[config.mk]
export PLATFORM = ihp-sg13g2
export DESIGN_NAME = elm_output_sequencer
export DESIGN_NICKNAME = d
export VERILOG_FILES = /design/src/rtl/elm_output_sequencer.sv
export SDC_FILE = /design/constraint.sdc
export NUM_CORES = 1
export LEC_CHECK = 0
export ABC_AREA = 1
export BUFFER_PORTS_ARGS = -buffer_cell sg13g2_buf_2
export CAP_MARGIN = 20
export CORE_MARGIN = 20
export CORE_UTILIZATION = 55
export DETAILED_ROUTE_END_ITERATION = 16
export PLACE_DENSITY = 0.79
export SLEW_MARGIN = 20
export SYNTH_ARGS = -nofsm -noshare
export SYNTH_HDL_FRONTEND = slang
export SYNTH_SLANG_ARGS = --single-unit
[constraint.sdc]
create_clock -name clk -period 2.09 [get_ports clk]
set_input_delay 0.627 -clock clk [delete_from_list [all_inputs] [get_ports clk]]
set_output_delay 0.627 -clock clk [all_outputs]
set_load 0.005 [all_outputs]
[src/rtl/elm_output_sequencer.sv]
// ---------------------------------------------------------------------------
// elm_output_sequencer
// Drives the ELM output layer once the hidden-activation RAM is full. For
// each class it streams NUM_HIDDEN hidden/beta reads into the shared MAC,
// then compares the class score against a running maximum. The winning class
// index is returned over a valid/ready handshake.
//
// Ports:
//   clk, rst        rising-edge clock, asynchronous active-high reset
//   start           begin classification (sampled only when idle)
//   rd_en           read strobe to hidden RAM / beta ROM (1-cycle latency)
//   hid_addr        hidden RAM address
//   beta_addr       beta ROM address (cls*NUM_HIDDEN + hid)
//   en_acc          accumulator enable, rd_en delayed by one cycle
//   rst_acc         synchronous accumulator clear, one pulse per class
//   acc_in          registered signed accumulator value
//   busy            high whenever the sequencer is not idle
//   result_class    winning class index
//   result_valid    result available
//   result_ready    consumer accepts the result
//   max_score       winning score (only when SCORE_OUT_EN is defined)
//
// Build option: define SCORE_OUT_EN to expose the max_score output.
// ---------------------------------------------------------------------------
module elm_output_sequencer #(
    parameter int unsigned NUM_HIDDEN = 10,
    parameter int unsigned NUM_CLASS  = 10,
    parameter int unsigned ACC_W      = 32,
    parameter int unsigned HID_AW     = 4,
    parameter int unsigned BETA_AW    = 7,
    parameter int unsigned CLS_W      = 4
) (
    input  logic                      clk,
    input  logic                      rst,
    input  logic                      start,
    output logic                      rd_en,
    output logic [HID_AW-1:0]         hid_addr,
    output logic [BETA_AW-1:0]        beta_addr,
    output logic                      en_acc,
    output logic                      rst_acc,
    input  logic signed [ACC_W-1:0]   acc_in,
    output logic                      busy,
    output logic [CLS_W-1:0]          result_class,
    output logic                      result_valid,
    input  logic                      result_ready
`ifdef SCORE_OUT_EN
    ,
    output logic signed [ACC_W-1:0]   max_score
`endif
);

    localparam logic [HID_AW-1:0] HID_LAST = HID_AW'(NUM_HIDDEN - 1);
    localparam logic [CLS_W-1:0]  CLS_LAST = CLS_W'(NUM_CLASS - 1);

    typedef enum logic [2:0] {
        S_IDLE,
        S_CLR,
        S_MAC,
        S_DRAIN,
        S_CMP,
        S_DONE
    } state_t;

    state_t state_q, state_d;

    logic [HID_AW-1:0]        hid_cnt_q, hid_cnt_d;
    logic [CLS_W-1:0]         cls_cnt_q, cls_cnt_d;
    logic [BETA_AW-1:0]       beta_addr_q, beta_addr_d;
    logic signed [ACC_W-1:0]  max_q, max_d;
    logic [CLS_W-1:0]         idx_q, idx_d;
    logic                     rd_en_q, rd_en_d;
    logic                     en_acc_q;
    logic                     rst_acc_q, rst_acc_d;
    logic                     busy_q, busy_d;
    logic                     result_valid_q, result_valid_d;

    // State register.
    always_ff @(posedge clk or posedge rst) begin
        if (rst) begin
            state_q <= S_IDLE;
        end else begin
            state_q <= state_d;
        end
    end

    // Next-state logic.
    always_comb begin
        state_d = state_q;
        case (state_q)
            S_IDLE:  if (start) state_d = S_CLR;
            S_CLR:   state_d = S_MAC;
            S_MAC:   if (hid_cnt_q == HID_LAST) state_d = S_DRAIN;
            S_DRAIN: state_d = S_CMP;
            S_CMP:   state_d = (cls_cnt_q == CLS_LAST) ? S_DONE : S_CLR;
            S_DONE:  if (result_ready) state_d = S_IDLE;
            default: state_d = S_IDLE;
        endcase
    end

    // Output and datapath next values. Strobes are decoded from the next
    // state so the registered outputs line up with the state they belong to.
    always_comb begin
        hid_cnt_d      = hid_cnt_q;
        cls_cnt_d      = cls_cnt_q;
        beta_addr_d    = beta_addr_q;
        max_d          = max_q;
        idx_d          = idx_q;
        rd_en_d        = (state_d == S_MAC);
        rst_acc_d      = (state_d == S_CLR);
        busy_d         = (state_d != S_IDLE);
        result_valid_d = (state_d == S_DONE);

        case (state_q)
            S_IDLE: begin
                if (start) begin
                    cls_cnt_d   = '0;
                    beta_addr_d = '0;
                end
            end
            S_CLR: begin
                hid_cnt_d = '0;
            end
            S_MAC: begin
                // Hold on the last tap so the addresses never run past the end.
                if (hid_cnt_q != HID_LAST) begin
                    hid_cnt_d   = hid_cnt_q + HID_AW'(1);
                    beta_addr_d = beta_addr_q + BETA_AW'(1);
                end
            end
            S_CMP: begin
                // Strictly greater: ties keep the lower class index.
                if ((cls_cnt_q == '0) || (acc_in > max_q)) begin
                    max_d = acc_in;
                    idx_d = cls_cnt_q;
                end
                // Step the beta address onto the first tap of the next class.
                if (cls_cnt_q != CLS_LAST) begin
                    cls_cnt_d   = cls_cnt_q + CLS_W'(1);
                    beta_addr_d = beta_addr_q + BETA_AW'(1);
                end
            end
            default: ;
        endcase
    end

    // Datapath and registered outputs.
    always_ff @(posedge clk or posedge rst) begin
        if (rst) begin
            hid_cnt_q      <= '0;
            cls_cnt_q      <= '0;
            beta_addr_q    <= '0;
            max_q          <= '0;
            idx_q          <= '0;
            rd_en_q        <= 1'b0;
            en_acc_q       <= 1'b0;
            rst_acc_q      <= 1'b0;
            busy_q         <= 1'b0;
            result_valid_q <= 1'b0;
        end else begin
            hid_cnt_q      <= hid_cnt_d;
            cls_cnt_q      <= cls_cnt_d;
            beta_addr_q    <= beta_addr_d;
            max_q          <= max_d;
            idx_q          <= idx_d;
            rd_en_q        <= rd_en_d;
            en_acc_q       <= rd_en_q;
            rst_acc_q      <= rst_acc_d;
            busy_q         <= busy_d;
            result_valid_q <= result_valid_d;
        end
    end

    assign rd_en        = rd_en_q;
    assign hid_addr     = hid_cnt_q;
    assign beta_addr    = beta_addr_q;
    assign en_acc       = en_acc_q;
    assign rst_acc      = rst_acc_q;
    assign busy         = busy_q;
    assign result_class = idx_q;
    assign result_valid = result_valid_q;
`ifdef SCORE_OUT_EN
    assign max_score    = max_q;
`endif

endmodule

Word level (Yosys, flattened, before mapping)
Cells that the tools add are included.
{"block": "word_totals", "output_inout_bits": 20, "word_cells": 55, "ff_bits": 59}
{"block": "classes", "reduce_logical": 11, "muxes": 14, "n_lt_le_gt_ge": 1, "n_eq_ne": 15, "add_sub_neg": 3}
{"operator": "$gt A32 B32 Y1", "count": 1}
{"operator": "$mux W7", "count": 3}
{"operator": "$pmux W7 S3", "count": 1}
{"operator": "$pmux W3 S6", "count": 1}
{"operator": "$pmux W4 S2", "count": 2}
{"operator": "$mux W3", "count": 4}
{"operator": "$mux W4", "count": 3}
{"operator": "$eq A3 B2 Y1 const B", "count": 3}
{"operator": "$eq A3 B3 Y1 const B", "count": 3}
{"operator": "$add A4 B1 Y4 const B", "count": 2}
{"operator": "$eq A4 B4 Y1 const B", "count": 2}
{"operator": "$ne A4 B4 Y1 const B", "count": 2}
{"operator": "$add A7 B1 Y7 const B", "count": 1}
{"operator": "$eq A3 B1 Y1 const B", "count": 2}
{"operator": "$ne A2 B2 Y1 const B", "count": 3}
{"operator": "$reduce_bool A3 Y1", "count": 2}
{"operator": "$logic_not A4 Y1", "count": 1}
{"operator": "$reduce_and A2 Y1", "count": 2}
{"operator": "$reduce_and A4 Y1", "count": 1}
{"operator": "$reduce_bool A2 Y1", "count": 2}
{"operator": "$logic_not A3 Y1", "count": 1}
{"operator": "$reduce_and A3 Y1", "count": 1}
{"operator": "$logic_or A1 B1 Y1", "count": 1}

Depth between registers and ports, before layout
Gate-level depths: netlist of the first run.
{"block": "logic_depth", "depth_word": 4, "ltp_mapped": 24, "ltp_nobuf": 22}

Worst setup path before layout of the first run
No wires, ideal clock.
{"block": "synth_path", "path_type": "input-to-reg", "from": "in acc_in[30]", "to": "reg idx_q[0], in the netlist result_class[0]", "slack_ps": 166, "required_time_ps": 1972, "setup_ps": 118, "path_stages": 15, "path_buffers": 2, "arrival_ps": 1805, "path_cell_list": "nor2_1 > a21oi_1 > nand2_2 > nor4_2 > nand2_1 > nor3_2 > nand3_1 > nor4_2 > nor3_1 > nand2_2 > buf_8 > nand2_2 > buf_8 > nand2_2 > nand2_2"}
{"block": "synth_via", "elab_chain_cells": 3}
{"element": "start: declaration", "line_no": "41", "source": "input logic signed [ACC_W-1:0] acc_in,"}
{"element": "$gt A32 B32 Y1", "line_no": "132", "source": "if ((cls_cnt_q == '0) || (acc_in > max_q)) begin"}
{"element": "$logic_or A1 B1 Y1", "line_no": "132"}
{"element": "$reduce_and A2 Y1 (no line)"}
{"element": "end signal: assignment", "line_no": "164", "source": "idx_q <= idx_d;"}
{"element": "end: declaration", "line_no": "70", "source": "logic [CLS_W-1:0] idx_q, idx_d;"}
Every way passes these cells.
A chain may end at the register's enable or synchronous reset.

Worst setup path after layout of the first run
{"block": "layout_path", "from": "in acc_in[29]", "to": "reg max_q[29]"}
{"block": "layout_via", "elab_chain_cells": 3}
{"element": "$gt A32 B32 Y1", "line_no": "132"}
{"element": "$logic_or A1 B1 Y1", "line_no": "132"}
{"element": "$reduce_and A2 Y1 (no line)"}
{"element": "end signal: assignment", "line_no": "163", "source": "max_q <= max_d;"}
{"element": "end: declaration", "line_no": "69", "source": "logic signed [ACC_W-1:0] max_q, max_d;"}
Several ways; a longest one is shown, not always the timed one.

==> results.md, run 1 <==
- Post-synthesis compound-gate area fraction: 0.0631
- Clk buf depth: 2
- Slowest stage cell, crit path: nand3_1
- Net Sw Frac: 0.282
- Hold_sp: rd_en$_DFF_PP0_
- Status: finished, violations left
- CTS Buf Count: 17
- P_sw: 1330 uW
- R2R setup slack: around 0.30 ns
- Cell area after synthesis: just over 6000 um^2
- Avg Inst Size Synth: 14.3 um^2
- Die H: roughly 150 um
- Fin crit period: approximately 1.9 ns
- Setup CP Type: in -> reg
- Top-count cell post-synth: nand2_2
- Largest family of logic cells by synthesized area: simple AND/OR/NAND/NOR gates
- DP Wirelength: 9380 um
- Crit path arrival time: approximately 2.1 ns
- Chip width: 146 um
- Design Power: approximately 4700 uW
- Layout area overhead: 18.0%
- Yosys top cell by area: dfrbpq_1
- Final hold viol count: 0
- CTS root buf: buf_4
- Failing checks: max-fanout violations
- Row count: 27
- # IOs: 56
- H-tree depth: 4
- Syn nets: roughly 470
- Worst setup margin: 0.173 ns
- Worst-path cell chain: buf_2, a22oi_1, nand2_2, nor4_2, nand2_1, nor3_2, nand3_1, nor4_2, nor3_1, nand2_2, buf_1, buf_4, nand3_1, nand2_2
- Setup TNS Final: 0 ns
- Power Dens Cells: between 600 and 700 nW/um^2
- Layout cell share with drive strength beyond 1: 0.283
- Worst path max stage delay: between 0.15 and 0.2 ns
- #FFs+latches synth: 59
- Tightest Hold Check Type: reg -> reg
- Nets: between 500 and 600
- Core footprint: 10,800 um^2
- First-pass GRT wire length: ~19,000 um
- Dpl ws: -0.156 ns
- GRT Residual Overflow: 0
- Slew @ Worst Pin: 0.380 ns
- Internal: approximately 3400 uW
- Ys Warns: 1
- Hold_buf cts: 0
- GR Util All Layers: 0.0778
- CP Launch Type: input pin
- Mux contribution to synthesized area: 0
- Largest net degree at the start of global routing: 17
- Max-fanout violation count: 1
- Synth unique cells: 26
- Tapcells: 0
- Gate power share: 0.294
- RR Endpoint: max_q[29]$_DFFE_PP0P_
- Initial DRC count: between 100 and 150
- Setup Buffers After CTS: 0
- Peak VDD IR: roughly 0.013 V
- Register-to-Register Path Depth: 14
- Final ANT Viol Nets: 0
- WL final: about 12,000 um
- Most common cell on crit path: nand2_2
- Post-synthesis simple-gate area fraction: 0.377
- MaxCap Viol Count: 0
- TritonCTS clock tree: built
- WP buf/inv: 3
- Gp weighted congestion: between 0.5 and 0.6
- Sequential element share of the synthesized area: 0.468
- Initial antenna violation count: 0
- Die Footprint: 21,300 um^2
- Synthesized instance count: between 400 and 500
- Origin of the critical flop-to-flop path: max_q[30]$_DFFE_PP0P_
- First-pass DRT Iterations: 4
- Clock Latency Late Sink: 0.33 ns
- Setup Viol. Count Final: 0
- RSZ-0062 raised after global routing: no
- Sequential share of power: 0.513
- Drt drc: 0
- Fin Hold WS: 0.218 ns
- Avg WL per Cell: between 20 and 25 um
- Top post-synthesis cells by area: dfrbpq_1 47%, nand2_2 11%, nand3_1 6.8%
- Register clock-pin slew on the reported worst setup and hold paths: around 0.030 ns
- Clk pwr share: 0.194
- CP max FO: 8
- CTS Sinks: 59
- Achievable Freq: around 520 MHz
- Leak pwr: roughly 0.26 uW
- Synth cell count leaders: 63 x nand2_2, 59 x dfrbpq_1, 59 x inv_1, 53 x nand2_1, 46 x nand3_1
- Final Slew Violations: 0
- Main flop type after synthesis: dfrbpq_1
- Vias in the first global route: around 3,200
- Post-synth top area share: 0.468
- Starting Density: 0.573
- Max-slew headroom at the worst pin: 0.849
- XOR/XNOR share of the synthesized area: 0.0141
- Fin Clk Skew: between 0.002 and 0.003 ns
- CP required: roughly 2.3 ns
- Quantity of gates resized following cts: 0
- Diode count: 0
- IO buf count: between 50 and 60
- CP startpoint: acc_in[29]
- Critical path capture point type: flop
- Period Utilization, post-route: 0.917
- Vias: 3,064
- Hold Path End: en_acc$_DFF_PP0_
- Vias per cell: 5.71
- CP top delay family: simple AND/OR/NAND/NOR gates
- Min-Delay Path Depth: 0
[final cells by class]
type / instances / area, um^2
inverters: 60 / 332
multi-input cells: 302 / 2800
repair buffers: 94 / 840
flip-flops and latches: 59 / 2890
fillers: 555 / 3490
clock buffers: 17 / 392
clock inverters: 5 / 27.2
[worst max path at each step]
stage	end	slack (ns)	depth (start not counted)
floorplan	result_class[0]$_DFFE_PP0P_	0.17	15
global placement	max_q[21]$_DFFE_PP0P_	-0.02	16
detailed placement	max_q[29]$_DFFE_PP0P_	-0.16	14
CTS	max_q[29]$_DFFE_PP0P_	0.18	14
global route	max_q[9]$_DFFE_PP0P_	0.003	14
finish	max_q[29]$_DFFE_PP0P_	0.17	14
[stage by stage]
stage           util  std cells  cell area, um^2
6_report       0.676        537             7280
2_1_floorplan      -        432             6170
3_3_place_gp   0.637        515             6870
5_1_grt        0.676        537             7280
3_5_place_dp   0.637        515             6870
4_1_cts        0.676        537             7280
[flip-flops by register name, indices dropped and copies added, names as in the netlist]
signal	count
cls_cnt_q	4
result_class	4
beta_addr	7
max_q	32
en_acc	1
hid_addr	4
rst_acc	1
rd_en	1
state_q	3
result_valid	1
busy	1
[power groups by stage]
stage | Combinational [uW] | Clock, uW | Sequential, uW
after floorplan | 1010 | 0 | 2360
after CTS | 1390 | 924 | 2410
after global placement | 1320 | 0 | 2410
after detailed placement | 1380 | 0 | 2420
final | 1380 | 910 | 2410
after global routing | 1550 | 972 | 2450
[per-layer routing]
layer | wire length (um) | vias to the layer above | track usage
Metal1 | - | 1643 | -
Metal2 | 6510 | 1335 | 0.209
Metal3 | 4610 | 86 | 0.114
Metal4 | 394 | 0 | 0
Metal5 | 0 | - | 0
[layout by cell type (no fill, tap or decap)]
cell type and instances:
inv_4 1, buf_2 65, xnor2_1 3, inv_1 64, buf_8 18, nor3_1 12, o21ai_1 20, and2_1 2
nand3_1 46, nor3_2 1, nand4_1 4, nor4_1 3, xor2_1 3, and3_1 1, buf_1 26, dfrbpq_1 59
nand2_2 63, buf_4 2, nand2_1 53, a221oi_1 1, nor2_1 42, nand3b_1 6, a22oi_1 7, nor2b_1 13
nor4_2 2, nand2b_1 7, a21oi_1 13
[kinds of logic (layout without fill, tap and decap cells)]
kind of cell | count (synthesis) | in the layout
AND/OR/NAND/NOR | 255 | 255
buffers and inverters | 71 | 176
flip-flops | 59 | 59
AO/OA/AOI/OAI | 41 | 41
XOR/XNOR | 6 | 6
No activity file was read; power rests on OpenSTA's default activity.
==> inputs of run 2 (changes only) <==
Settings changed: CTS_BUF_LIST set to sg13g2_buf_16.
==> results.md, run 2 (same netlist as run 1, synthesis figures left out) <==
- First-pass DRT Iterations: 4 (unchanged)
- Clk buf depth: 2 (unchanged)
- Commonest non-fill, non-tap cells in the layout: 74 x nand2_2, 64 x inv_1, 60 x buf_2 (was 65 x buf_2, 64 x inv_1, 63 x nand2_2)
- Non-filler cells, final: 545 (was 537)
- Final Slew Violations: 0 (unchanged)
- Row count: 27 (unchanged)
- WL final: 12,200 um (was 11,500 um)
- Vias: 3,124 (was 3,064)
- Worst-path cell chain: buf_8, a22oi_1, nand2_2, nor4_2, nand2_1, nor3_2, nand3_1, nor4_2, nor3_2, nand2_2, nand2_2, buf_8, buf_4, nand2_2, nand2_2 (was buf_2, a22oi_1, nand2_2, nor4_2, nand2_1, nor3_2, nand3_1, nor4_2, nor3_1, nand2_2, buf_1, buf_4, nand3_1, nand2_2)
- Layout area overhead: 28.7% (was 18.0%)
- Starting Density: 0.573 (unchanged)
- Status: finished, violations left (unchanged)
- Slew @ Worst Pin: 0.368 ns (was 0.380 ns)
- Largest net degree at the start of global routing: 17 (unchanged)
- First-pass GRT wire length: 19,400 um (was 19,000 um)
- Max-fanout violation count: 1 (unchanged)
- Hold_buf cts: 0 (unchanged)
- Initial antenna violation count: 0 (unchanged)
- Origin of the critical flop-to-flop path: max_q[30]$_DFFE_PP0P_ (unchanged)
- Register-to-Register Path Depth: 15 (was 14)
- Tapcells: 0 (unchanged)
- Nets: 578 (was 570)
- CTS Sinks: 59 (unchanged)
- Clock Latency Late Sink: 0.21 ns (was 0.33 ns)
- Fin crit period: 2.07 ns (was 1.92 ns)
- Peak VDD IR: 0.00651 V (was 0.0132 V)
- Vias in the first global route: 3,210 (was 3,156)
- Setup Viol. Count Final: 0 (unchanged)
- CP required: 2.18 ns (was 2.30 ns)
- Die Footprint: 21,300 um^2 (unchanged)
- Largest register FFs: 32 (unchanged)
- RSZ-0062 raised after global routing: yes (was no)
- Vias per cell: 5.73 (was 5.71)
- Min-Delay Path Depth: 0 (unchanged)
- TritonCTS clock tree: built (unchanged)
- H-tree depth: 4 (unchanged)
- Slowest stage cell, crit path: nor4_2 (was nand3_1)
- Leak pwr: 0.246 uW (was 0.262 uW)
- Critical path capture point type: flop (unchanged)
- Most common cell on crit path: nand2_2 (unchanged)
- Worst path max stage delay: 0.20 ns (was 0.16 ns)
- Crit path arrival time: 2.16 ns (was 2.13 ns)
- Final Util: 0.738 (was 0.676)
- Failing checks: max-fanout violations (unchanged)
- CP max FO: 4 (was 8)
- Levels on crit path: 15 (was 14)
- GRT Residual Overflow: 0 (unchanged)
- # IOs: 56 (unchanged)
- WP buf/inv: 3 (unchanged)
- Initial DRC count: 219 (was 143)
- Final ANT Viol Nets: 0 (unchanged)
- CTS Buf Count: 17 (unchanged)
- Diode count: 0 (unchanged)
- CP Launch Type: input pin (unchanged)
- Fin Clk Skew: 0.00774 ns (was 0.00266 ns)
- Tightest Hold Check Type: reg -> reg (unchanged)
- CP top delay family: simple AND/OR/NAND/NOR gates (unchanged)
- CP startpoint: acc_in[30] (was acc_in[29])
- Gp weighted congestion: 0.509 (unchanged)
- CTS root buf: buf_16 (was buf_4)
- Register clock-pin slew on the reported worst setup and hold paths: 0.02 ns (was 0.03 ns)
- MaxCap Viol Count: 0 (unchanged)
- Die H: 146 um (unchanged)
- Power Dens Cells: 693 nW/um^2 (was 645 nW/um^2)
- Setup CP Type: in -> reg (unchanged)
- Core footprint: 10,800 um^2 (unchanged)
- Leading cell type in the layout, fill and taps excluded: nand2_2 (was buf_2)
- Placed cells: 515 (unchanged)
- IO buf count: 55 (unchanged)
- Hold_sp: rd_en$_DFF_PP0_ (unchanged)
- Drt drc: 0 (unchanged)
- Chip width: 146 um (unchanged)
- Largest Register: max_q (unchanged)
- Max-slew headroom at the worst pin: 0.853 (was 0.849)
- Layout cell share with drive strength beyond 1: 0.310 (was 0.283)
- DP Wirelength: 9380 um (unchanged)
- Final hold viol count: 0 (unchanged)
- Period Utilization, post-route: 0.992 (was 0.917)
- Avg WL per Cell: 22.3 um (was 21.4 um)
- Achievable Freq: 483 MHz (was 522 MHz)
- GR Util All Layers: 0.0801 (was 0.0778)
[run 2: timing repair]
item,in CTS,in global routing
resized for setup,0,36
setup endpoints to repair,0,36
setup buffers,0,11
[run 2: worst paths after layout]
kind / endpoint / slack [ns]
max in group asynchronous: state_q[0]$_DFF_PP0_ / 0.96
hold reg to reg: en_acc$_DFF_PP0_ / 0.21
setup reg to reg: max_q[14]$_DFFE_PP0P_ / 0.23
min in group asynchronous: busy$_DFF_PP0_ / 0.77
setup / recovery: max_q[14]$_DFFE_PP0P_ / 0.02
hold / removal: en_acc$_DFF_PP0_ / 0.21
[run 2: layout make-up]
class                      count  area [um^2]
clock inverter                 5         27.2
sequential                    59         2890
inverter                      60          332
timing repair buffer         102         1080
multi-input combinational    302         2850
clock buffer                  17          771
fill                         473         2830
[run 2: metrics by stage]
stage	total power, uW	setup WS, ns	setup TNS [ns]	hold slack, ns	cell area, um^2
2_1_floorplan	3370	0.166	0	0.200	6170
3_3_place_gp	3720	-0.0180	-0.104	0.213	6870
3_5_place_dp	3800	-0.156	-4.64	0.215	6870
4_1_cts	5420	0.0152	0	0.217	7660
5_1_grt	5800	-0.0991	-2.33	0.222	7950
6_report	5510	0.0175	0	0.211	7950
[run 2: power breakdown]
part / switching, uW / internal (uW) / total [uW]
combinational: 819 / 680 / 1500
sequential: 222 / 2190 / 2420
clock: 418 / 1180 / 1590
total: 1460 / 4050 / 5510
[run 2: layer usage]
| metal | share of wire | GRT usage | routed length (um) | vias up |
|---|---|---|---|---|
| Metal1 | - | - | - | 1651 |
| Metal2 | 0.56 | 0.216 | 6840 | 1362 |
| Metal3 | 0.38 | 0.116 | 4640 | 109 |
| Metal4 | 0.053 | 0.00173 | 647 | 2 |
| Metal5 | 0.0033 | 0 | 40 | - |
==> inputs of run 3 (changes only) <==
Settings changed: CORE_ASPECT_RATIO set to 1.5, GPL_TIMING_DRIVEN set to 0.
==> results.md, run 3 (same netlist as run 1, synthesis figures left out) <==
- Status: finished, violations left (unchanged)
- Failing checks: max-fanout violations, negative setup slack (was max-fanout violations)
- Fin Hold WS: 0.209 ns (was 0.211 ns)
- CTS root buf: buf_16 (unchanged)
- Final hold viol count: 0 (unchanged)
- Largest net degree at the start of global routing: 17 (unchanged)
- CTS Sinks: 59 (unchanged)
- Most common cell on crit path: nand2_2 (unchanged)
- Tapcells: 0 (unchanged)
- Final instance area: 8160 um^2 (was 7950 um^2)
- CTS Buf Count: 17 (unchanged)
- First-pass GRT wire length: 20,000 um (was 19,400 um)
- CP required: 2.18 ns (about the same)
- CP max FO: 8 (was 4)
- CP top delay family: simple AND/OR/NAND/NOR gates (unchanged)
- Power Dens Cells: 694 nW/um^2 (was 693 nW/um^2)
- First-pass DRT Iterations: 4 (unchanged)
- Vias per cell: 5.78 (was 5.73)
- TritonCTS clock tree: built (unchanged)
- Row count: 33 (was 27)
- Nets: 588 (was 578)
- Layout area overhead: 32.1% (was 28.7%)
- Tightest Hold Check Type: reg -> reg (unchanged)
- GR Util All Layers: 0.0852 (was 0.0801)
- Fin crit period: 2.09 ns (was 2.07 ns)
- Core footprint: 10,700 um^2 (was 10,800 um^2)
- Register clock-pin slew on the reported worst setup and hold paths: 0.02 ns (about the same)
- Final Util: 0.761 (was 0.738)
- H-tree depth: 4 (unchanged)
- Hold_buf cts: 0 (unchanged)
- MaxCap Viol Count: 0 (unchanged)
- Worst setup margin: -0.00404 ns (was 0.0175 ns)
- Leak pwr: 0.229 uW (was 0.246 uW)
- Largest register FFs: 32 (unchanged)
- Initial DRC count: 132 (was 219)
- Final ANT Viol Nets: 0 (unchanged)
- GRT Residual Overflow: 0 (unchanged)
- Fin Clk Skew: 0.00584 ns (was 0.00774 ns)
- Drt drc: 0 (unchanged)
- Slowest stage cell, crit path: a22oi_1 (was nor4_2)
- R2R setup slack: 0.22 ns (was 0.23 ns)
- Avg WL per Cell: 23.3 um (was 22.3 um)
- Commonest non-fill, non-tap cells in the layout: 79 x nand2_2, 64 x inv_1, 61 x buf_2 (was 74 x nand2_2, 64 x inv_1, 60 x buf_2)
- CP Launch Type: input pin (unchanged)
- Placed cells: 508 (was 515)
- # IOs: 56 (unchanged)
- Critical path capture point type: flop (unchanged)
- Slew @ Worst Pin: 0.409 ns (was 0.368 ns)
- Crit path arrival time: 2.19 ns (was 2.16 ns)
- WP buf/inv: 5 (was 3)
- Achievable Freq: 478 MHz (was 483 MHz)
- Period Utilization, post-route: 1.00 (was 0.992)
- Gp weighted congestion: 0.506 (was 0.509)
- IO buf count: 55 (unchanged)
- RSZ-0062 raised after global routing: yes (unchanged)
- DP Wirelength: 9470 um (was 9380 um)
- Max-slew headroom at the worst pin: 0.837 (was 0.853)
- Die Footprint: 21,500 um^2 (was 21,300 um^2)
- Worst path max stage delay: 0.14 ns (was 0.20 ns)
- # fillers: 469 (was 473)
- Largest Register: max_q (unchanged)
- Vias in the first global route: 3,145 (was 3,210)
- Worst-path cell chain: buf_16, a22oi_1, nand2_2, nor4_2, nand2_1, nor3_2, nand3_1, buf_2, nor4_2, nor3_2, nand2_2, buf_8, nand2_2, buf_8, buf_16, nand2_2, nand2_2 (was buf_8, a22oi_1, nand2_2, nor4_2, nand2_1, nor3_2, nand3_1, nor4_2, nor3_2, nand2_2, nand2_2, buf_8, buf_4, nand2_2, nand2_2)
- Post-DP Area: 6830 um^2 (was 6870 um^2)
- Setup CP Type: in -> reg (unchanged)
- Clock Latency Late Sink: 0.21 ns (about the same)
- Diode count: 0 (unchanged)
- Clk buf depth: 2 (unchanged)
- Initial antenna violation count: 0 (unchanged)
- Non-filler cells, final: 555 (was 545)
- Layout cell share with drive strength beyond 1: 0.326 (was 0.310)
- Starting Density: 0.576 (was 0.573)
- Max-fanout violation count: 1 (unchanged)
- Vias: 3,206 (was 3,124)
- Setup Viol. Count Final: 1 (was 0)
- Peak VDD IR: 0.0109 V (was 0.00651 V)
- Die H: 170 um (was 146 um)
- Chip width: 127 um (was 146 um)
- Final Slew Violations: 0 (unchanged)
- WL final: 12,900 um (was 12,200 um)
- Leading cell type in the layout, fill and taps excluded: nand2_2 (unchanged)
## run 3: cell types whose count changed in the layout (fill, tap and decap cells not counted), sizes merged
cell  delta
buf     +10
## run 3: cell type report
class	instances	area, um^2	share of cell area
buffer	10	125	0.0153
clock buffer	17	771	0.0945
clock inverter	5	27.2	0.00334
inverter	60	332	0.0407
multi-input combinational	302	2900	0.355
sequential	59	2890	0.354
timing repair buffer	102	1110	0.137
## run 3: final timing paths
path	from	to	depth (start not counted)
worst min-delay path	rd_en$_DFF_PP0_	en_acc$_DFF_PP0_	0
worst max register to register	max_q[29]$_DFFE_PP0P_	max_q[22]$_DFFE_PP0P_	17
max in group asynchronous	rst	cls_cnt_q[0]$_DFFE_PP0P_	5
worst min register to register	rd_en$_DFF_PP0_	en_acc$_DFF_PP0_	0
worst max-delay path	acc_in[29]	max_q[22]$_DFFE_PP0P_	17
min in group asynchronous	rst	result_class[2]$_DFFE_PP0P_	4
## run 3: repair_timing
| item | in CTS | in global routing |
|---|---|---|
| endpoints found under the setup margin | 36 | 36 |
| setup buffers | 23 | 6 |
| pin swaps | 11 | 12 |
| resized for setup | 29 | 27 |
| endpoints found under the hold margin | 0 | 0 |
## run 3: power breakdown
part           internal [uW]  total (uW)  switching (uW)
Clock                   1180        1600             422
Combinational            770        1660             890
Sequential              2190        2400             210
Total                   4140        5660            1520
## run 3: per-layer routing
layer   wire (um)  part of all wire  GRT usage  vias to the layer above
Metal1          -                 -          -                     1681
Metal2       7590              0.59      0.248                     1430
Metal3       4440              0.34      0.102                       95
Metal4        883             0.068    0.00969                        0
Metal5          0                 0          0                        -
## run 3: per-stage QoR
stage,setup TNS (ns),power (uW),worst slack (ns)
final,-0.00404,5660,-0.00404
after global routing,-4.09,5940,-0.128
after CTS,0,5570,0.00426
after detailed placement,-17.93,3790,-0.596
after global placement,-16.89,3700,-0.242
after floorplan,0,3370,0.166
